The PDK used here is ASAP7 with modified .lib files: the timing, capacitance and power values were changed, while the .lef, .gds and wire RC files are unchanged. All results below are for the modified .lib, and differ from what the original PDK gives.

$ cat src/rtl/ram_fifo_ctrl_pkg.sv
// Shared sizing defaults and flag types for the RAM-backed FIFO controller.
package fifo_pkg;
    localparam int FIFO_DW       = 8;
    localparam int FIFO_AW       = 7;
    localparam int FIFO_DEPTH    = 1 << FIFO_AW;
    localparam int FIFO_AF_LEVEL = 120;

    typedef struct packed {
        logic ovf;
        logic udf;
    } fifo_err_t;
endpackage

$ cat src/rtl/ram_fifo_ctrl_if.sv
// FIFO user port plus the dual-port RAM port of the FIFO controller.
interface ram_fifo_ctrl_if import fifo_pkg::*; #(
    parameter int DW = FIFO_DW,
    parameter int AW = FIFO_AW
) ();
    logic          flush;
    logic          wr_en;
    logic [DW-1:0] wr_data;
    logic          full;
    logic          almost_full;
    logic          rd_en;
    logic [DW-1:0] rd_data;
    logic          rd_valid;
    logic          empty;
    logic [AW:0]   count;
    logic          ovf;
    logic          udf;
    logic [AW-1:0] ram_a1;
    logic [DW-1:0] ram_d1;
    logic          ram_we1;
    logic [AW-1:0] ram_a2;
    logic [DW-1:0] ram_q2;

    modport slave (
        input  flush, wr_en, wr_data, rd_en, ram_q2,
        output full, almost_full, rd_data, rd_valid, empty, count, ovf, udf,
               ram_a1, ram_d1, ram_we1, ram_a2
    );

    modport master (
        output flush, wr_en, wr_data, rd_en, ram_q2,
        input  full, almost_full, rd_data, rd_valid, empty, count, ovf, udf,
               ram_a1, ram_d1, ram_we1, ram_a2
    );
endinterface

$ cat src/rtl/ram_fifo_ctrl_ptr.sv
// AW-bit wrapping pointer with synchronous clear (clear wins over increment).
module fifo_ptr import fifo_pkg::*; #(
    parameter int AW = FIFO_AW
) (
    input  logic          clk,
    input  logic          rst_n,
    input  logic          clr_i,
    input  logic          inc_i,
    output logic [AW-1:0] ptr_o
);
    logic [AW-1:0] ptr_q;
    logic [AW-1:0] ptr_d;

    always_comb begin
        ptr_d = ptr_q;
        if (clr_i) begin
            ptr_d = '0;
        end else if (inc_i) begin
            ptr_d = ptr_q + AW'(1);
        end
    end

    always_ff @(posedge clk) begin
        if (!rst_n) begin
            ptr_q <= '0;
        end else begin
            ptr_q <= ptr_d;
        end
    end

    assign ptr_o = ptr_q;
endmodule

$ cat src/rtl/ram_fifo_ctrl.sv
// FIFO controller around an external dual-port RAM with registered read port.
// Occupancy is tracked in a count register; flags decode from it combinationally.
module ram_fifo_ctrl import fifo_pkg::*; #(
    parameter int DW       = FIFO_DW,
    parameter int AW       = FIFO_AW,
    parameter int DEPTH    = FIFO_DEPTH,
    parameter int AF_LEVEL = FIFO_AF_LEVEL
) (
    input  logic            clk,
    input  logic            rst_n,
    ram_fifo_ctrl_if.slave  bus
);
    logic          push_ok;
    logic          pop_ok;
    logic          full_w;
    logic          empty_w;
    logic [AW-1:0] wr_ptr;
    logic [AW-1:0] rd_ptr;
    logic [AW:0]   count_q;
    logic [AW:0]   count_d;
    logic          rd_valid_q;
    fifo_err_t     err_q;
    fifo_err_t     err_d;

    assign full_w  = (count_q == (AW+1)'(DEPTH));
    assign empty_w = (count_q == '0);

    // rst_n is folded in so a write in flight is dropped during reset.
    assign push_ok = bus.wr_en && !full_w  && !bus.flush && rst_n;
    assign pop_ok  = bus.rd_en && !empty_w && !bus.flush && rst_n;

    fifo_ptr #(.AW(AW)) u_wr_ptr (
        .clk   (clk),
        .rst_n (rst_n),
        .clr_i (bus.flush),
        .inc_i (push_ok),
        .ptr_o (wr_ptr)
    );

    fifo_ptr #(.AW(AW)) u_rd_ptr (
        .clk   (clk),
        .rst_n (rst_n),
        .clr_i (bus.flush),
        .inc_i (pop_ok),
        .ptr_o (rd_ptr)
    );

    always_comb begin
        count_d = count_q;
        err_d   = err_q;
        if (bus.flush) begin
            count_d = '0;
            err_d   = '0;
        end else begin
            case ({push_ok, pop_ok})
                2'b10:   count_d = count_q + (AW+1)'(1);
                2'b01:   count_d = count_q - (AW+1)'(1);
                default: count_d = count_q;
            endcase
            if (bus.wr_en && full_w) begin
                err_d.ovf = 1'b1;
            end
            if (bus.rd_en && empty_w) begin
                err_d.udf = 1'b1;
            end
        end
    end

    always_ff @(posedge clk) begin
        if (!rst_n) begin
            count_q    <= '0;
            err_q      <= '0;
            rd_valid_q <= 1'b0;
        end else begin
            count_q    <= count_d;
            err_q      <= err_d;
            rd_valid_q <= pop_ok;
        end
    end

    assign bus.full        = full_w;
    assign bus.empty       = empty_w;
    assign bus.almost_full = (count_q >= (AW+1)'(AF_LEVEL));
    assign bus.count       = count_q;
    assign bus.ovf         = err_q.ovf;
    assign bus.udf         = err_q.udf;
    assign bus.rd_valid    = rd_valid_q;
    // RAM read port is already registered, so its output lines up with rd_valid.
    assign bus.rd_data     = DW'(bus.ram_q2);
    assign bus.ram_we1     = push_ok;
    assign bus.ram_a1      = wr_ptr;
    assign bus.ram_d1      = DW'(bus.wr_data);
    assign bus.ram_a2      = rd_ptr;
endmodule

$ cat src/flat_wrapper.sv
// flat-port wrapper written by rule: the top's interface ports become plain ports
module ram_fifo_ctrl_flat import fifo_pkg::*;
#(
    parameter int DW       = FIFO_DW,
    parameter int AW       = FIFO_AW,
    parameter int DEPTH    = FIFO_DEPTH,
    parameter int AF_LEVEL = FIFO_AF_LEVEL
)
  (clk, rst_n, bus_flush, bus_wr_en, bus_wr_data, bus_rd_en, bus_ram_q2, bus_full, bus_almost_full, bus_rd_data, bus_rd_valid, bus_empty, bus_count, bus_ovf, bus_udf, bus_ram_a1, bus_ram_d1, bus_ram_we1, bus_ram_a2);
  ram_fifo_ctrl_if #(.DW(DW), .AW(AW)) bus_i ();
  input  logic clk;
  input  logic rst_n;
  input wire logic [$bits(bus_i.flush)-1:0] bus_flush;
  input wire logic [$bits(bus_i.wr_en)-1:0] bus_wr_en;
  input wire logic [$bits(bus_i.wr_data)-1:0] bus_wr_data;
  input wire logic [$bits(bus_i.rd_en)-1:0] bus_rd_en;
  input wire logic [$bits(bus_i.ram_q2)-1:0] bus_ram_q2;
  output wire logic [$bits(bus_i.full)-1:0] bus_full;
  output wire logic [$bits(bus_i.almost_full)-1:0] bus_almost_full;
  output wire logic [$bits(bus_i.rd_data)-1:0] bus_rd_data;
  output wire logic [$bits(bus_i.rd_valid)-1:0] bus_rd_valid;
  output wire logic [$bits(bus_i.empty)-1:0] bus_empty;
  output wire logic [$bits(bus_i.count)-1:0] bus_count;
  output wire logic [$bits(bus_i.ovf)-1:0] bus_ovf;
  output wire logic [$bits(bus_i.udf)-1:0] bus_udf;
  output wire logic [$bits(bus_i.ram_a1)-1:0] bus_ram_a1;
  output wire logic [$bits(bus_i.ram_d1)-1:0] bus_ram_d1;
  output wire logic [$bits(bus_i.ram_we1)-1:0] bus_ram_we1;
  output wire logic [$bits(bus_i.ram_a2)-1:0] bus_ram_a2;
  assign bus_i.flush = bus_flush;
  assign bus_i.wr_en = bus_wr_en;
  assign bus_i.wr_data = bus_wr_data;
  assign bus_i.rd_en = bus_rd_en;
  assign bus_i.ram_q2 = bus_ram_q2;
  assign bus_full = bus_i.full;
  assign bus_almost_full = bus_i.almost_full;
  assign bus_rd_data = bus_i.rd_data;
  assign bus_rd_valid = bus_i.rd_valid;
  assign bus_empty = bus_i.empty;
  assign bus_count = bus_i.count;
  assign bus_ovf = bus_i.ovf;
  assign bus_udf = bus_i.udf;
  assign bus_ram_a1 = bus_i.ram_a1;
  assign bus_ram_d1 = bus_i.ram_d1;
  assign bus_ram_we1 = bus_i.ram_we1;
  assign bus_ram_a2 = bus_i.ram_a2;
  ram_fifo_ctrl #(.DW(DW), .AW(AW), .DEPTH(DEPTH), .AF_LEVEL(AF_LEVEL)) u_core (.clk(clk), .rst_n(rst_n), .bus(bus_i));
endmodule
$ cat config.mk
export PLATFORM = asap7
export DESIGN_NAME = ram_fifo_ctrl_flat
export DESIGN_NICKNAME = d
export VERILOG_FILES = /design/src/rtl/ram_fifo_ctrl_pkg.sv /design/src/rtl/ram_fifo_ctrl_if.sv /design/src/rtl/ram_fifo_ctrl_ptr.sv /design/src/rtl/ram_fifo_ctrl.sv /design/src/flat_wrapper.sv
export SDC_FILE = /design/constraint.sdc
export NUM_CORES = 1
export LEC_CHECK = 0
export BUFFER_PORTS_ARGS = -buffer_cell BUFx2_ASAP7_75t_R
export CAP_MARGIN = 40
export CORE_UTILIZATION = 45
export CORNER = WC
export CTS_BUF_LIST = BUFx4_ASAP7_75t_R
export DETAILED_ROUTE_END_ITERATION = 12
export PLACE_DENSITY = 0.74
export SYNTH_ARGS = -nofsm -noshare
export SYNTH_HDL_FRONTEND = slang
export SYNTH_HIERARCHICAL = 1
export SYNTH_MINIMUM_KEEP_SIZE = 0
export SYNTH_SLANG_ARGS = --single-unit
export WC_NLDM_LIB_FILES = /design/modified/asap7sc7p5t_AO_RVT_SS_nldm_211120.lib /design/modified/asap7sc7p5t_INVBUF_RVT_SS_nldm_220122.lib /design/modified/asap7sc7p5t_OA_RVT_SS_nldm_211120.lib /design/modified/asap7sc7p5t_SIMPLE_RVT_SS_nldm_211120.lib /design/modified/asap7sc7p5t_SEQ_RVT_SS_nldm_220123.lib
$ cat constraint.sdc
# times in ps, capacitances in fF
create_clock -name clk -period 1485 [get_ports clk]
set_input_delay 74.25 -clock clk [delete_from_list [all_inputs] [get_ports clk]]
set_output_delay 74.25 -clock clk [all_outputs]
set_load 2 [all_outputs]
$ cat asap7_excerpts/config.mk
# From asap7/config.mk (excerpt)
# The design's config.mk overrides what is set with ?=.
export DONT_USE_CELLS          = *x1p*_ASAP7* *xp*_ASAP7*
export DONT_USE_CELLS          += SDF* ICG*
export IO_PLACER_H             ?= M4
export IO_PLACER_V             ?= M5
export PLACE_DENSITY ?= 0.60
export MIN_ROUTING_LAYER       ?= M2
export MIN_CLK_ROUTING_LAYER   ?= M4
export MAX_ROUTING_LAYER       ?= M7
$ cat asap7_excerpts/tech.lef
# From asap7/lef/asap7_tech_1x_201209.lef (excerpt)
LAYER M1
  TYPE ROUTING ;
  DIRECTION VERTICAL ;
  PITCH 0.036 ;
  WIDTH 0.018 ;
END M1
LAYER M2
  TYPE ROUTING ;
  DIRECTION HORIZONTAL ;
  WIDTH 0.018 ;
  PITCH 0.045 0.036 ;
END M2
LAYER M3
  TYPE ROUTING ;
  DIRECTION VERTICAL ;
  PITCH 0.036 ;
  WIDTH 0.018 ;
END M3
LAYER M4
  TYPE ROUTING ;
  DIRECTION HORIZONTAL ;
  PITCH 0.048 ;
  WIDTH 0.024 ;
END M4
LAYER M5
  TYPE ROUTING ;
  DIRECTION VERTICAL ;
  PITCH 0.048 ;
  WIDTH 0.024 ;
END M5
LAYER M6
  TYPE ROUTING ;
  DIRECTION HORIZONTAL ;
  PITCH 0.064 ;
  WIDTH 0.032 ;
END M6
LAYER M7
  TYPE ROUTING ;
  DIRECTION VERTICAL ;
  PITCH 0.064 ;
  WIDTH 0.032 ;
  TYPE ROUTING ;
  DIRECTION VERTICAL ;
END M7
# From asap7/lef/asap7sc7p5t_28_R_1x_220121a.lef (excerpt)
SITE asap7sc7p5t
  CLASS CORE ;
  SIZE 0.054 BY 0.270 ;
END asap7sc7p5t
$ cat asap7_excerpts/setRC.tcl
# From asap7/setRC.tcl (excerpt)
# kohm/um and fF/um, for estimates until the routed wires are extracted.
set_layer_rc -layer M2 -resistance 4.62311E-02 -capacitance 1.84542E-01
set_layer_rc -layer M3 -resistance 3.63251E-02 -capacitance 1.53955E-01
set_layer_rc -layer M4 -resistance 2.03083E-02 -capacitance 1.89434E-01
set_layer_rc -layer M5 -resistance 1.93005E-02 -capacitance 1.71593E-01
set_layer_rc -layer M6 -resistance 1.18619E-02 -capacitance 1.76146E-01
set_layer_rc -layer M7 -resistance 1.25311E-02 -capacitance 1.47030E-01
set_wire_rc -signal -resistance 3.23151E-02 -capacitance 1.73323E-01
set_wire_rc -clock -resistance 5.13971E-02 -capacitance 1.44549E-01
$ cat asap7_excerpts/modified/cells.lib
/* modified .lib: these are not the original PDK's values */
/* An excerpt, not the whole library; the values are the modified ones that the flow read. It holds,
   for a selection of cell families, the type with the most instances after synthesis of run 1. It
   also covers part of the worst setup path after synthesis of run 1. Some of that path's arcs have
   their delay table, with only the index points near the path's slews and loads. Where several
   tables fit an arc's edges, the slowest sets its delay; tables that set no delay on this path are
   left out. The other tables are samples, cut to their first index points. All files have the units
   and conditions of the first. Other cells, attributes and tables are omitted. */
/* /design/modified/asap7sc7p5t_AO_RVT_SS_nldm_211120.lib (modified) */
library (asap7sc7p5t_AO_RVT_SS_nldm_211120) {
  delay_model : table_lookup;
  capacitive_load_unit (1,ff);
  leakage_power_unit : "1pW";
  time_unit : "1ps";
  voltage_unit : "1V";
  input_threshold_pct_fall : 50;
  input_threshold_pct_rise : 50;
  nom_voltage : 0.63;
  output_threshold_pct_fall : 50;
  output_threshold_pct_rise : 50;
  slew_lower_threshold_pct_fall : 10;
  slew_lower_threshold_pct_rise : 10;
  slew_upper_threshold_pct_fall : 90;
  slew_upper_threshold_pct_rise : 90;
  lu_table_template (delay_template_7x7_x1) {
    variable_1 : input_net_transition;
    variable_2 : total_output_net_capacitance;
  }
  cell (AO21x1_ASAP7_75t_R) {
    area : 0.08748;
    leakage_power () {
      value : 2664.6;
    }
    pin (Y) {
      direction : output;
      function : "(A1 * A2) + (B)";
      max_capacitance : 46.08;
      timing () {
        related_pin : "B";
        timing_sense : positive_unate;
        timing_type : combinational;
        when : "(!A1 * A2)";
        cell_rise (delay_template_7x7_x1) {
          index_1 ("10, 20, 40, 80");
          index_2 ("0.72, 1.44");
          values ( \
            "19.5483, 24.0324", \
            "22.7533, 27.2334", \
            "27.9159, 32.4596", \
            "35.1416, 39.7497" \
          );
        }
      }
    }
    pin (A1) {
      direction : input;
      capacitance : 0.499071;
    }
    pin (A2) {
      direction : input;
      capacitance : 0.512404;
    }
    pin (B) {
      direction : input;
      capacitance : 0.513267;
    }
  }
}
/* /design/modified/asap7sc7p5t_INVBUF_RVT_SS_nldm_220122.lib (modified) */
library (asap7sc7p5t_INVBUF_RVT_SS_nldm_211120) {
  lu_table_template (delay_template_7x7_x1) {
    variable_1 : input_net_transition;
    variable_2 : total_output_net_capacitance;
  }
  power_lut_template (power_template_7x7_x1) {
    variable_1 : input_transition_time;
    variable_2 : total_output_net_capacitance;
  }
  cell (BUFx2_ASAP7_75t_R) {
    area : 0.0729;
    leakage_power () {
      value : 3752.94;
    }
    pin (Y) {
      direction : output;
      function : "A";
      max_capacitance : 92.16;
      timing () {
        related_pin : "A";
        timing_sense : positive_unate;
        timing_type : combinational;
        cell_rise (delay_template_7x7_x1) {
          index_1 ("5, 10, 20");
          index_2 ("1.44, 2.88");
          values ( \
            "38.0751, 46.3395", \
            "41.0346, 49.3359", \
            "46.6393, 54.8658" \
          );
        }
      }
    }
    pin (A) {
      direction : input;
      capacitance : 0.400135;
    }
  }
  cell (INVx1_ASAP7_75t_R) {
    area : 0.04374;
    leakage_power () {
      value : 940.52;
    }
    pin (Y) {
      direction : output;
      function : "!A";
      max_capacitance : 46.08;
      internal_power () {
        related_pin : "A";
        rise_power (power_template_7x7_x1) {
          index_1 ("5, 10");
          index_2 ("0.72, 1.44");
          values ( \
            "0.150529, 0.152853", \
            "0.146226, 0.149538" \
          );
        }
      }
    }
    pin (A) {
      direction : input;
      capacitance : 0.567191;
    }
  }
  cell (INVx2_ASAP7_75t_R) {
    area : 0.05832;
    pin (Y) {
      direction : output;
      function : "!A";
      max_capacitance : 92.16;
      timing () {
        related_pin : "A";
        timing_sense : negative_unate;
        timing_type : combinational;
        cell_fall (delay_template_7x7_x1) {
          index_1 ("20, 40, 80");
          index_2 ("2.88, 5.76");
          values ( \
            "15.6202, 22.1444", \
            "21.2343, 29.3044", \
            "29.0447, 40.275" \
          );
        }
      }
    }
    pin (A) {
      direction : input;
      capacitance : 1.08717;
    }
  }
}
/* /design/modified/asap7sc7p5t_OA_RVT_SS_nldm_211120.lib (modified) */
library (asap7sc7p5t_OA_RVT_SS_nldm_211120) {
  lu_table_template (delay_template_7x7_x1) {
    variable_1 : input_net_transition;
    variable_2 : total_output_net_capacitance;
  }
  cell (OA21x2_ASAP7_75t_R) {
    area : 0.10206;
    leakage_power () {
      value : 3394.12;
    }
    pin (Y) {
      direction : output;
      function : "(A1 * B) + (A2 * B)";
      max_capacitance : 92.16;
    }
    pin (A1) {
      direction : input;
      capacitance : 0.497615;
    }
    pin (A2) {
      direction : input;
      capacitance : 0.526636;
    }
    pin (B) {
      direction : input;
      capacitance : 0.51566;
    }
  }
  cell (OA31x2_ASAP7_75t_R) {
    area : 0.2187;
    pin (Y) {
      direction : output;
      function : "(A1 * B1) + (A2 * B1) + (A3 * B1)";
      max_capacitance : 92.16;
      timing () {
        related_pin : "B1";
        timing_sense : positive_unate;
        timing_type : combinational;
        when : "(A1 * !A2 * !A3)";
        cell_rise (delay_template_7x7_x1) {
          index_1 ("10, 20");
          index_2 ("1.44, 2.88, 5.76");
          values ( \
            "46.8625, 54.045, 66.137", \
            "49.8694, 57.0683, 69.1619" \
          );
        }
      }
    }
    pin (A1) {
      direction : input;
      capacitance : 0.796516;
    }
    pin (A2) {
      direction : input;
      capacitance : 0.800647;
    }
    pin (A3) {
      direction : input;
      capacitance : 0.973967;
    }
    pin (B1) {
      direction : input;
      capacitance : 0.452173;
    }
  }
}
/* /design/modified/asap7sc7p5t_SIMPLE_RVT_SS_nldm_211120.lib (modified) */
library (asap7sc7p5t_SIMPLE_RVT_SS_nldm_211120) {
  lu_table_template (delay_template_7x7_x1) {
    variable_1 : input_net_transition;
    variable_2 : total_output_net_capacitance;
  }
  power_lut_template (power_template_7x7_x1) {
    variable_1 : input_transition_time;
    variable_2 : total_output_net_capacitance;
  }
  cell (AND3x1_ASAP7_75t_R) {
    area : 0.08748;
    leakage_power () {
      value : 2789.43;
    }
    pin (Y) {
      direction : output;
      function : "(A * B * C)";
      max_capacitance : 46.08;
      timing () {
        related_pin : "C";
        timing_sense : positive_unate;
        timing_type : combinational;
        cell_rise (delay_template_7x7_x1) {
          index_1 ("10, 20, 40");
          index_2 ("0.72, 1.44, 2.88");
          values ( \
            "33.6111, 39.2136, 48.9481", \
            "35.5855, 41.1621, 50.8924", \
            "39.1721, 44.7704, 54.4808" \
          );
        }
      }
      internal_power () {
        related_pin : "C";
        rise_power (power_template_7x7_x1) {
          index_1 ("5, 10, 20");
          index_2 ("0.72, 1.44, 2.88");
          values ( \
            "0.0888481, 0.0921498, 0.0955446", \
            "0.0867277, 0.089956, 0.0933474", \
            "0.0837741, 0.086798, 0.0901166" \
          );
        }
      }
    }
    pin (A) {
      direction : input;
      capacitance : 0.598048;
    }
    pin (B) {
      direction : input;
      capacitance : 0.557135;
    }
    pin (C) {
      direction : input;
      capacitance : 0.556274;
    }
  }
  cell (FAx1_ASAP7_75t_R) {
    area : 0.20412;
    leakage_power () {
      value : 4541.03;
    }
    pin (CON) {
      direction : output;
      function : "(!A * !B) + (!A * !CI) + (!B * !CI)";
      max_capacitance : 46.08;
      timing () {
        related_pin : "CI";
        timing_sense : negative_unate;
        timing_type : combinational;
        when : "(A * !B)";
        cell_fall (delay_template_7x7_x1) {
          index_1 ("40, 80");
          index_2 ("0.72, 1.44, 2.88");
          values ( \
            "26.9279, 32.5197, 43.2314", \
            "35.6029, 42.8914, 55.3094" \
          );
        }
      }
    }
    pin (SN) {
      direction : output;
      function : "(A * B * !CI) + (A * !B * CI) + (!A * B * CI) + (!A * !B * !CI)";
      max_capacitance : 46.08;
    }
    pin (A) {
      direction : input;
      capacitance : 1.42921;
    }
    pin (B) {
      direction : input;
      capacitance : 1.5638;
    }
    pin (CI) {
      direction : input;
      capacitance : 1.18668;
    }
  }
  cell (NAND2x1_ASAP7_75t_R) {
    area : 0.08748;
    leakage_power () {
      value : 1468.66;
    }
    pin (Y) {
      direction : output;
      function : "(!A) + (!B)";
      max_capacitance : 46.08;
      timing () {
        related_pin : "A";
        timing_sense : negative_unate;
        timing_type : combinational;
        cell_rise (delay_template_7x7_x1) {
          index_1 ("20, 40, 80");
          index_2 ("1.44, 2.88");
          values ( \
            "30.145, 41.4383", \
            "39.0515, 50.5409", \
            "52.8239, 67.588" \
          );
        }
      }
    }
    pin (A) {
      direction : input;
      capacitance : 0.813911;
    }
    pin (B) {
      direction : input;
      capacitance : 0.813511;
    }
  }
  cell (NOR2x1_ASAP7_75t_R) {
    area : 0.08748;
    leakage_power () {
      value : 3543.63;
    }
    pin (Y) {
      direction : output;
      function : "(!A * !B)";
      max_capacitance : 46.08;
      timing () {
        related_pin : "A";
        timing_sense : negative_unate;
        timing_type : combinational;
        cell_rise (delay_template_7x7_x1) {
          index_1 ("5, 10");
          index_2 ("0.72, 1.44, 2.88");
          values ( \
            "20.4987, 27.3344, 40.8564", \
            "22.8979, 29.7843, 43.3619" \
          );
        }
      }
    }
    pin (A) {
      direction : input;
      capacitance : 0.902597;
    }
    pin (B) {
      direction : input;
      capacitance : 0.917428;
    }
  }
  cell (OR3x1_ASAP7_75t_R) {
    area : 0.08748;
    leakage_power () {
      value : 3124.52;
    }
    pin (Y) {
      direction : output;
      function : "(A) + (B) + (C)";
      max_capacitance : 46.08;
      timing () {
        related_pin : "A";
        timing_sense : positive_unate;
        timing_type : combinational;
        cell_fall (delay_template_7x7_x1) {
          index_1 ("20, 40");
          index_2 ("0.72, 1.44");
          values ( \
            "36.7427, 41.4389", \
            "41.4548, 46.1219" \
          );
        }
      }
    }
    pin (A) {
      direction : input;
      capacitance : 0.593113;
    }
    pin (B) {
      direction : input;
      capacitance : 0.551775;
    }
    pin (C) {
      direction : input;
      capacitance : 0.552338;
    }
  }
  cell (XNOR2x2_ASAP7_75t_R) {
    area : 0.16038;
    leakage_power () {
      value : 5641.53;
    }
    pin (Y) {
      direction : output;
      function : "(A * B) + (!A * !B)";
      max_capacitance : 92.16;
      timing () {
        related_pin : "A";
        timing_sense : positive_unate;
        timing_type : combinational;
        when : "B";
        cell_rise (delay_template_7x7_x1) {
          index_1 ("5, 10");
          index_2 ("1.44, 2.88, 5.76");
          values ( \
            "38.6711, 45.8078, 58.1389", \
            "40.276, 47.4152, 59.7475" \
          );
        }
      }
    }
    pin (A) {
      direction : input;
      capacitance : 0.875125;
    }
    pin (B) {
      direction : input;
      capacitance : 0.833027;
    }
  }
}
/* /design/modified/asap7sc7p5t_SEQ_RVT_SS_nldm_220123.lib (modified) */
library (asap7sc7p5t_SEQ_RVT_SS_nldm_220123) {
  lu_table_template (delay_template_7x7) {
    variable_1 : input_net_transition;
    variable_2 : total_output_net_capacitance;
  }
  power_lut_template (passive_power_template_7x1) {
    variable_1 : input_transition_time;
  }
  cell (DFFHQNx1_ASAP7_75t_R) {
    area : 0.2916;
    leakage_power () {
      value : 7366.88;
    }
    pin (QN) {
      direction : output;
      function : "IQN";
      max_capacitance : 46.08;
      timing () {
        related_pin : "CLK";
        timing_sense : non_unate;
        timing_type : rising_edge;
        cell_fall (delay_template_7x7) {
          index_1 ("5, 10");
          index_2 ("2.88, 5.76");
          values ( \
            "132.784, 160.772", \
            "135.462, 163.458" \
          );
        }
      }
    }
    pin (CLK) {
      direction : input;
      capacitance : 0.388575;
      internal_power () {
        when : "(!D * !QN)";
        fall_power (passive_power_template_7x1) {
          index_1 ("5, 10, 20");
          values ( \
            "0.71757, 0.714226, 0.707712" \
          );
        }
      }
    }
    pin (D) {
      direction : input;
      capacitance : 0.456512;
    }
    ff (IQN,IQNN) {
      clocked_on : "CLK";
      next_state : "!D";
    }
  }
}
# results with the modified .lib
# ---- The excerpt's cells in the synthesized netlist of run 1
# cell count area_um2
set synth_cell_usage {}
lappend synth_cell_usage {INVx1 27 1.181}
lappend synth_cell_usage {DFFHQNx1 25 7.290}
lappend synth_cell_usage {AND3x1 17 1.487}
lappend synth_cell_usage {BUFx2 16 1.166}
lappend synth_cell_usage {AO21x1 12 1.050}
lappend synth_cell_usage {OA21x2 11 1.123}
lappend synth_cell_usage {OR3x1 8 0.700}
lappend synth_cell_usage {INVx2 7 0.408}
lappend synth_cell_usage {NAND2x1 6 0.525}
lappend synth_cell_usage {XNOR2x2 3 0.481}
lappend synth_cell_usage {OA31x2 2 0.437}
lappend synth_cell_usage {NOR2x1 2 0.175}
lappend synth_cell_usage {FAx1 1 0.204}
lappend synth_cell_usage {{other types (20)} 54 6.838}
lappend synth_cell_usage {{all cells} 191 23.066}

# ---- Cell delays on the worst setup path before layout of run 1
# OpenSTA, ideal clock, no wires.
dict set report synth_path_start {
  kind {flip-flop to flip-flop}
  launch_clk_at_ps 0.0
}
# cell arc edge_in_out in_slew_ps fanout output_load_fF cell_delay_ps out_arrival_ps
set synth_path_arcs {}
lappend synth_path_arcs {DFFHQNx1 {CLK -> QN} {rise -> fall} 0.0 5 3.56 136.7 136.7}
lappend synth_path_arcs {AND4x2 {C -> Y} {fall -> fall} 90.0 7 4.62 58.1 194.8}
lappend synth_path_arcs {NAND2x1 {A -> Y} {fall -> rise} 29.4 4 2.66 44.0 238.8}
lappend synth_path_arcs {INVx2 {A -> Y} {rise -> fall} 60.4 6 5.20 33.0 271.8}
lappend synth_path_arcs {OR3x1 {A -> Y} {fall -> fall} 36.0 2 1.06 42.7 314.5}
lappend synth_path_arcs {INVx1 {A -> Y} {fall -> rise} 19.0 6 3.98 33.5 347.9}
lappend synth_path_arcs {FAx1 {CI -> CON} {rise -> fall} 56.1 4 1.99 41.1 389.0}
lappend synth_path_arcs {INVx1 {A -> Y} {fall -> rise} 54.3 2 1.07 24.4 413.4}
lappend synth_path_arcs {AND3x1 {C -> Y} {rise -> rise} 28.8 1 0.45 35.1 448.5}
lappend synth_path_arcs {OA31x2 {B1 -> Y} {rise -> rise} 17.0 1 0.51 44.3 492.8}
lappend synth_path_arcs {AO21x1 {B -> Y} {rise -> rise} 17.2 2 1.39 26.0 518.8}
lappend synth_path_arcs {AND4x1 {D -> Y} {rise -> rise} 24.8 1 0.51 43.1 561.9}
lappend synth_path_arcs {AO21x1 {B -> Y} {rise -> rise} 20.7 1 0.46 21.3 583.2}
dict set report synth_capture {
  arrival_ps 583.2
  t_required_ps 1443.7
  slack_ps 860.5
}

# results with the modified .lib
==> out/results.ini, run 1 <==
[placement]
dpl.hpwl_um = 314
dp_slack_ps = 834
dpl-instance-area_um2 = 25.0
place_inst = 255
io_buffers = 33
gp_congestion = 0.507

[detailed_routing]
antenna_left = 0
drc_errors = 0
wl_m4_um = 32
wl_m3_um = 183
vias = 1618
wirelength_um = 403
wl_m2_um = 169
viasPerCell = 6.22
drtIter0Drc = 33
routedWlPerCell_um = 1.55
first_pass_iters = 2

[power]
power_density_nw_per_um2 = 1450
ir_drop_v = 0.000451
p_leak_nw = 678

[worst_setup_path]
arrival_ps = 769
critPathLaunchType = register
path_max_fanout = 7
r2r_slack_ps = 821
worstPathCellList = AND4x2 -> NAND2x1 -> INVx2 -> OR3x1 -> INVx1 -> FAx1 -> INVx1 -> AND3x1 -> OA31x2 -> AO21x1 -> AND4x1 -> AO21x1
cp.required_ps = 1591
crit_type = register to register
cp_top_family = simple AND/OR/NAND/NOR gates
cp-end-kind = register
cpPeakStageDelay_ps = 169
crit_buf_inv = 3
cp_slowest_cell = DFFHQNx1

[cells_and_area]
syn2layout_area_growth_pct = 10.4
stdcell_count = 260
final_cell_area_um2 = 25.5
diodes = 0
final_cell_mix = BUFx2, INVx1, DFFHQNx1
final_nets = 231
layout_commonest_cell = BUFx2
drive_gt1_frac = 0.452

[die]
io_pins = 66
num_rows = 26
start_util = 0.461
core_area_um2 = 50.0
dieArea_um2 = 83.9
die_x_um = 9.16
die_h_um = 9.16

[clocking]
clock_sinks = 25
post_cts_resize_count = 0
cts_buffers = 3
root_buffer = BUFx4
path_clk_slew_ps = 62
cts_tree = done
htreeDepth = 1
clk_latency_ps = 124
clock_path_buffers = 2

[timing]
hold_ws_ps = 10.9
grt_setup_unrepaired = no
fin_ws_ps = 821
report.final.slew_viol_count = 0
maxSlewHeadroom = 0.484
period_minus_slack_ps = 664
period_share = 0.447
tns_ps = 0
max_freq_mhz = 1510
skew_ps = 6.79
setup_viol = 0
hold_viol_final = 0
tightest_slew_ps = 165

[status]
outcome = finished, final reports clean

[worst_hold_path]
hold_path.class = input port to register

[global_route]
gr-usage-all-layers = 0.0599
grt_pass1_vias = 1529
grt_first_pass_wirelength_um = 671
grt_max_degree = 17
grt_overflow = 0

[logic_synthesis]
ys_seq_area_frac = 0.316
synth.distinct_cells = 33
synth_nets = 213
synth_area_um2 = 23.1
yosys_warnings = 35
synth_cells = 191
synth_area_per_cell_um2 = 0.121
synth_seq_cells = 25

[run]
cap_viol_max_count = 0

-- cell type report --
class,count,area (um^2)
Clock buffer,3,0.306
Tap cell,52,1.52
Clock inverter,1,0.102
Fill cell,295,24.6
Inverter,38,1.91
Multi-Input combinational cell,107,11.9
Timing Repair Buffer,34,2.48
Sequential cell,25,7.29
-- power breakdown --
group	switching, mW	total [mW]	internal [mW]
Combinational	0.00155	0.00334	0.00128
Sequential	0.0000925	0.0252	0.0250
Clock	0.00480	0.00835	0.00353
Total	0.00644	0.0369	0.0298
-- repair_timing --
| action | in CTS | in global routing |
|---|---|---|
| hold buffers | 1 | 0 |
| setup buffers | 0 | 0 |
| endpoints found under the hold margin | 1 | 0 |
-- worst register-to-register path, delay by kind of cell (launching register included) --
family                   cells  stage delay, ps
flip-flops                   1             169
adder cells (fa/ha/maj)      1              47
AND/OR/NAND/NOR              5             238
AO/OA/AOI/OAI                3              96
buffers and inverters        3              97
-- flip-flops by register name, indices dropped and copies added, names as in the netlist --
signal                 flops
u_core/bus.udf             1
u_core/u_wr_ptr/ptr_o      7
u_core/bus.ovf             1
u_core/bus.count           8
u_core/bus.rd_valid        1
u_core/u_rd_ptr/ptr_o      7
-- cells by family after synthesis --
| logic type | count (synthesis) | share of synthesized area |
|---|---|---|
| AND/OR/NAND/NOR | 62 | 0.287 |
| buffers and inverters | 59 | 0.170 |
| AO/OA/AOI/OAI | 39 | 0.183 |
| flip-flops | 25 | 0.316 |
| XOR/XNOR | 5 | 0.0354 |
| adder cells (fa/ha/maj) | 1 | 0.00885 |
-- per-layer routing --
| metal | track usage | part of all wire | vias to the layer above |
|---|---|---|---|
| M7 | 0 | 0 | - |
| M1 | - | - | 650 |
| M6 | 0.00312 | 0.0025 | 0 |
| M5 | 0.0195 | 0.040 | 8 |
| M3 | 0.114 | 0.45 | 92 |
| M4 | 0.0239 | 0.079 | 41 |
| M2 | 0.132 | 0.42 | 827 |
-- stage by stage --
| stage | power, mW | utilization |
|---|---|---|
| 2_1_floorplan | 0.0300 | - |
| 3_3_place_gp | 0.0296 | 0.499 |
| 3_5_place_dp | 0.0296 | 0.499 |
| 4_1_cts | 0.0372 | 0.509 |
| 5_1_grt | 0.0377 | 0.509 |
| 6_report | 0.0369 | 0.509 |
-- synthesized netlist by cell type --
master / number / share of area
INVx2: 7 / 0.018
BUFx12f: 1 / 0.011
INVx3: 2 / 0.0063
OAI21x1: 3 / 0.015
OA21x2: 11 / 0.049
BUFx6f: 4 / 0.025
FAx1: 1 / 0.0088
AO22x1: 1 / 0.0057
OR3x1: 8 / 0.030
INVx4: 2 / 0.0076
NAND3x1: 1 / 0.0070
INVx1: 27 / 0.051
DFFHQNx1: 25 / 0.32
OR5x1: 3 / 0.015
AND3x1: 17 / 0.064
AND4x2: 1 / 0.0051
OA31x2: 2 / 0.019
XOR2x2: 1 / 0.0070
AO21x1: 12 / 0.046
OA211x2: 5 / 0.025
OR2x2: 1 / 0.0038
NOR2x1: 2 / 0.0076
AO21x2: 3 / 0.013
AOI21x1: 2 / 0.010
NAND2x1: 6 / 0.023
AND4x1: 4 / 0.018
BUFx2: 16 / 0.051
OR4x1: 1 / 0.0044
XNOR2x2: 3 / 0.021
AND5x2: 4 / 0.051
AND3x4: 1 / 0.0088
AND2x2: 13 / 0.049
XNOR2x1: 1 / 0.0076
-- path summary, 6_finish.rpt --
kind	cells past startpoint	end	from
worst min-delay path	3	u_core/bus.udf	bus_rd_en
worst max-delay path	12	u_core/bus.count[4]	u_core/bus.count[0]
worst max register to register	12	u_core/bus.count[4]	u_core/bus.count[0]
worst min register to register	3	u_core/bus.ovf	u_core/bus.ovf
Note: power is estimated with default switching activity, not from simulation.
==> run 2, diff against run 1 <==
==> constraint.sdc (replaced) <==
# times in ps, capacitances in fF
create_clock -name clk -period 625 [get_ports clk]
set_input_delay 31.25 -clock clk [delete_from_list [all_inputs] [get_ports clk]]
set_output_delay 31.25 -clock clk [all_outputs]
set_load 2 [all_outputs]
# results with the modified .lib
==> out/results.ini, run 2 (same netlist as run 1, synthesis figures left out) <==
[worst_setup_path]
worstPathCellList = AND4x2 -> NAND2x2 -> INVx2 -> OR3x1 -> INVx1 -> FAx1 -> INVx1 -> AND3x1 -> OA31x2 -> AO21x1 -> AND4x1 -> AO21x1
reg2reg_depth = 12  ; unchanged
crit_type = register to register
path_max_fanout = 6  ; -1
reg2reg_from = u_core/bus.count[3]
arrival_ps = 719  ; -50 ps
cp_slowest_cell = DFFHQNx1
cp.required_ps = 732  ; -858 ps
critPathLaunchType = register
cpPeakStageDelay_ps = 160  ; -9 ps
worstReg2RegEnd = u_core/bus.count[4]
cp-end-kind = register
r2r_slack_ps = 13  ; -808 ps

[detailed_routing]
drc_errors = 0  ; unchanged
routedWlPerCell_um = 1.57  ; +1.2%
wl_m2_um = 176  ; +4.1%
drtIter0Drc = 37  ; +12%
wl_m3_um = 200  ; +9.3%
viasPerCell = 6.29  ; +1.1%
wl_m4_um = 37  ; +16%
antenna_left = 0  ; unchanged
vias = 1737  ; +7.4%
first_pass_iters = 2  ; unchanged
wirelength_um = 433  ; +7.4%

[die]
die_x_um = 9.16  ; unchanged
start_util = 0.461  ; unchanged
dieArea_um2 = 83.9  ; unchanged
io_pins = 66  ; unchanged
num_rows = 26  ; unchanged
die_h_um = 9.16  ; unchanged
core_area_um2 = 50.0  ; unchanged

[clocking]
cts_tree = done
clock_sinks = 25  ; unchanged
clock_path_buffers = 2  ; unchanged
root_buffer = BUFx4
clk_latency_ps = 125  ; about the same
cts_buffers = 3  ; unchanged
htreeDepth = 1  ; unchanged
path_clk_slew_ps = 64  ; +2 ps

[cells_and_area]
final_nets = 247  ; +6.9%
diodes = 0  ; unchanged
layout_commonest_cell = BUFx2
stdcell_count = 276  ; +6.2%
drive_gt1_frac = 0.496  ; +0.0436
syn2layout_area_growth_pct = 19.2
largest_register_ffs = 8  ; unchanged
final_cell_mix = BUFx2, INVx1, DFFHQNx1
fill_cells = 276  ; -6.4%
final_cell_area_um2 = 27.5  ; +8.0%
post-route-util = 0.549  ; +0.0405
area.sequential_um2 = 7.29  ; unchanged
multiInputGateArea_um2 = 11.9  ; +0.49%

[power]
power_density_nw_per_um2 = 3210  ; +120%
power_uw = 88.3  ; +140%
p_leak_nw = 798  ; +18%
ir_drop_v = 0.00104  ; +130%

[worst_hold_path]
hold_path.class = input port to register
hold_path_depth = 4  ; +1
hold_start = bus_rd_en
hold_path_end = u_core/bus.udf

[global_route]
grt_first_pass_wirelength_um = 697  ; +3.9%
gr-usage-all-layers = 0.0620  ; +0.00216
grt_overflow = 0  ; unchanged
grt_pass1_vias = 1535  ; +0.39%
grt_max_degree = 17  ; unchanged

[placement]
gp_congestion = 0.500  ; -1.4%
dp_slack_ps = -3.47  ; -838 ps
dpl-instance-area_um2 = 26.0  ; +4.1%
io_buffers = 33  ; unchanged
dpl.hpwl_um = 327  ; +4.0%
place_inst = 262  ; +2.7%

[timing]
skew_ps = 6.34  ; -0.449 ps
maxSlewHeadroom = 0.657  ; +0.174
report.final.slew_viol_count = 0  ; unchanged
fin_ws_ps = 13.2  ; -808 ps
period_minus_slack_ps = 612  ; -52.0 ps
hold_viol_final = 0  ; unchanged
tightest_slew_ps = 110  ; -55.5 ps
setup_viol = 0  ; unchanged
period_share = 0.979  ; +0.532
tns_ps = 0  ; unchanged
max_freq_mhz = 1630  ; +8.5%
grt_setup_unrepaired = no
hold_ws_ps = 8.85  ; -2.01 ps

[status]
outcome = finished, final reports clean

[run]
cap_viol_max_count = 0  ; unchanged

[run 2: worst max-delay path by stage]
stage | end | from
after global routing | u_core/bus.count[4] | u_core/bus.count[3]
final | u_core/bus.count[4] | u_core/bus.count[3]
after global placement | u_core/bus.count[4] | u_core/bus.count[4]
after detailed placement | u_core/bus.count[4] | u_core/bus.count[4]
after CTS | u_core/bus.count[4] | u_core/bus.count[3]
after floorplan | u_core/bus.count[4] | u_core/bus.count[0]
[run 2: what timing repair did]
action | in CTS | in global routing
pin swaps | 0 | 3
hold buffers | 6 | 0
setup buffers | 1 | 3
hold endpoints to repair | 15 | 0
resized for setup | 0 | 1
setup endpoints to repair | 1 | 2
[run 2: worst max-delay path, delay by kind of cell, from the launching register on]
family          cells  cell delay, ps
simple gates        5             218
flops               1             160
buf+inv             3              79
fa+ha+maj           1              41
compound gates      3              94
[run 2: area by class of cell]
class,instances,area share
Multi-Input combinational cell,107,0.433
Sequential cell,25,0.265
Timing Repair Buffer,50,0.162
Inverter,38,0.0695
Tap cell,52,0.0552
Clock buffer,3,0.0111
Clock inverter,1,0.00371
[run 2: per-layer routing]
layer  track usage  up-vias  share of wire
M1               -      682              -
M5          0.0225        8          0.042
M7               0        -              0
M2           0.144      905           0.41
M6         0.00312        0         0.0023
M4          0.0211       41          0.085
M3           0.113      101           0.46
[run 2: report_power, final]
part	switching (mW)	internal (mW)	total (mW)
clock network	0.0114	0.00841	0.0199
logic	0.00403	0.00406	0.00873
registers	0.000164	0.0594	0.0597
==> run 3, diff against run 2 <==
--- a/config.mk
+++ b/config.mk
@@ -7,11 +7,11 @@
 export LEC_CHECK = 0
 export BUFFER_PORTS_ARGS = -buffer_cell BUFx2_ASAP7_75t_R
 export CAP_MARGIN = 40
-export CORE_UTILIZATION = 45
+export CORE_UTILIZATION = 52
 export CORNER = WC
 export CTS_BUF_LIST = BUFx4_ASAP7_75t_R
 export DETAILED_ROUTE_END_ITERATION = 12
-export PLACE_DENSITY = 0.74
+export PLACE_DENSITY = 0.83
 export SYNTH_ARGS = -nofsm -noshare
 export SYNTH_HDL_FRONTEND = slang
 export SYNTH_HIERARCHICAL = 1
# results with the modified .lib
==> out/results.ini, run 3 (same netlist as run 1, synthesis figures left out) <==
[die]
die_h_um = 8.66  ; -5.4%
io_pins = 66  ; unchanged
core_area_um2 = 42.7  ; -15%
die_x_um = 8.66  ; -5.4%
num_rows = 24  ; -7.7%
start_util = 0.540  ; +0.0794
dieArea_um2 = 75.0  ; -11%

[placement]
place_inst = 257  ; -1.9%
dpl.hpwl_um = 330  ; +1.1%
dpl-instance-area_um2 = 25.7  ; -1.0%
gp_congestion = 0.513  ; +2.6%
dp_slack_ps = 9.00  ; +12.5 ps
io_buffers = 33  ; unchanged

[cells_and_area]
syn2layout_area_growth_pct = 16.7
final_cell_mix = BUFx2, INVx1, DFFHQNx1
final_nets = 244  ; -1.2%
stdcell_count = 269  ; -2.5%
largest_register_ffs = 8  ; unchanged
final_cell_area_um2 = 26.9  ; -2.0%
drive_gt1_frac = 0.489  ; -0.00685
post-route-util = 0.631  ; +0.0816
diodes = 0  ; unchanged
layout_commonest_cell = BUFx2

[global_route]
gr-usage-all-layers = 0.0679  ; +0.00592
grt_max_degree = 17  ; unchanged
grt_overflow = 0  ; unchanged
grt_first_pass_wirelength_um = 671  ; -3.7%
grt_pass1_vias = 1608  ; +4.8%

[detailed_routing]
wirelength_um = 416  ; -3.9%
first_pass_iters = 2  ; unchanged
antenna_left = 0  ; unchanged
routedWlPerCell_um = 1.55  ; -1.4%
viasPerCell = 6.29  ; about the same
wl_m2_um = 168  ; -4.5%
wl_m4_um = 40  ; +8.1%
wl_m3_um = 185  ; -7.5%
drtIter0Drc = 24  ; -35%
vias = 1692  ; -2.6%
drc_errors = 0  ; unchanged

[worst_setup_path]
arrival_ps = 711  ; -8 ps
crit_type = register to register
critPathLaunchType = register
cp.required_ps = 730  ; -2 ps
r2r_slack_ps = 19  ; +6 ps
cp-end-kind = register
path_max_fanout = 7  ; +1
cp-startpoint = u_core/bus.count[1]
reg2reg_from = u_core/bus.count[1]

[timing]
setup_viol = 0  ; unchanged
hold_ws_ps = 10.1  ; +1.25 ps
hold_viol_final = 0  ; unchanged
max_freq_mhz = 1650  ; +0.92%
fin_ws_ps = 18.8  ; +5.60 ps
tns_ps = 0  ; unchanged
maxSlewHeadroom = 0.656  ; -0.00130
report.final.slew_viol_count = 0  ; unchanged
tightest_slew_ps = 110  ; +0.417 ps
period_minus_slack_ps = 606  ; -5.60 ps
period_share = 0.970  ; -0.00896
skew_ps = 6.26  ; -0.0745 ps

[worst_hold_path]
hold_path.class = input port to register
hold_start = bus_rd_en

[status]
outcome = finished, final reports clean

[clocking]
root_buffer = BUFx4
clk_latency_ps = 123  ; about the same
path_clk_slew_ps = 61  ; -3 ps
cts_tree = done
clock_path_buffers = 2  ; unchanged
cts_buffers = 3  ; unchanged
htreeDepth = 1  ; unchanged
clock_sinks = 25  ; unchanged

[power]
ir_drop_v = 0.000880  ; -16%
power_density_nw_per_um2 = 3240  ; +0.81%
p_leak_nw = 768  ; -3.7%
power_uw = 87.2  ; -1.2%

[run]
cap_viol_max_count = 0  ; unchanged

run 3: cell type report:
class	count	area (um^2)
clock inverters	1	0.102
multi-input cells	107	11.9
fillers	231	15.8
flip-flops and latches	25	7.29
repair buffers	47	4.01
clock buffers	3	0.306
inverters	38	1.91
well taps	48	1.40
run 3: where the power goes:
part / internal [mW] / switching, mW / leakage [nW]
Clock: 0.00838 / 0.0111 / 12.2
Sequential: 0.0594 / 0.000164 / 147
Combinational: 0.00360 / 0.00385 / 609
Total: 0.0714 / 0.0151 / 768
run 3: timing repair:
| action | in CTS | in global routing |
|---|---|---|
| setup buffers | 0 | 2 |
| resized for setup | 0 | 1 |
| endpoints found under the hold margin | 15 | 1 |
| setup endpoints to repair | 0 | 2 |
| hold buffers | 5 | 1 |
run 3: path summary, 6_finish.rpt:
kind                                       endpoint  cells past startpoint
worst max-delay path            u_core/bus.count[4]                     12
worst max register to register  u_core/bus.count[4]                     12
worst min register to register       u_core/bus.ovf                      3
worst min-delay path                 u_core/bus.udf                      4
run 3: critical path: stages (launching register included):
cell      delay (ps)
DFFHQNx1         151
AND4x2            58
NAND2x2           39
INVx2             26
OR3x1             42
INVx1             25
FAx1              41
INVx1             27
AND3x1            37
OA31x2            45
AO21x1            27
AND4x1            45
AO21x1            23
run 3: routing by layer:
metal / vias up / share of wire / track usage
M7: - / 0 / 0
M6: 0 / 0.0024 / 0.00619
M5: 10 / 0.048 / 0.0274
M4: 43 / 0.096 / 0.0310
M3: 88 / 0.44 / 0.122
M2: 875 / 0.40 / 0.149
M1: 676 / - / -
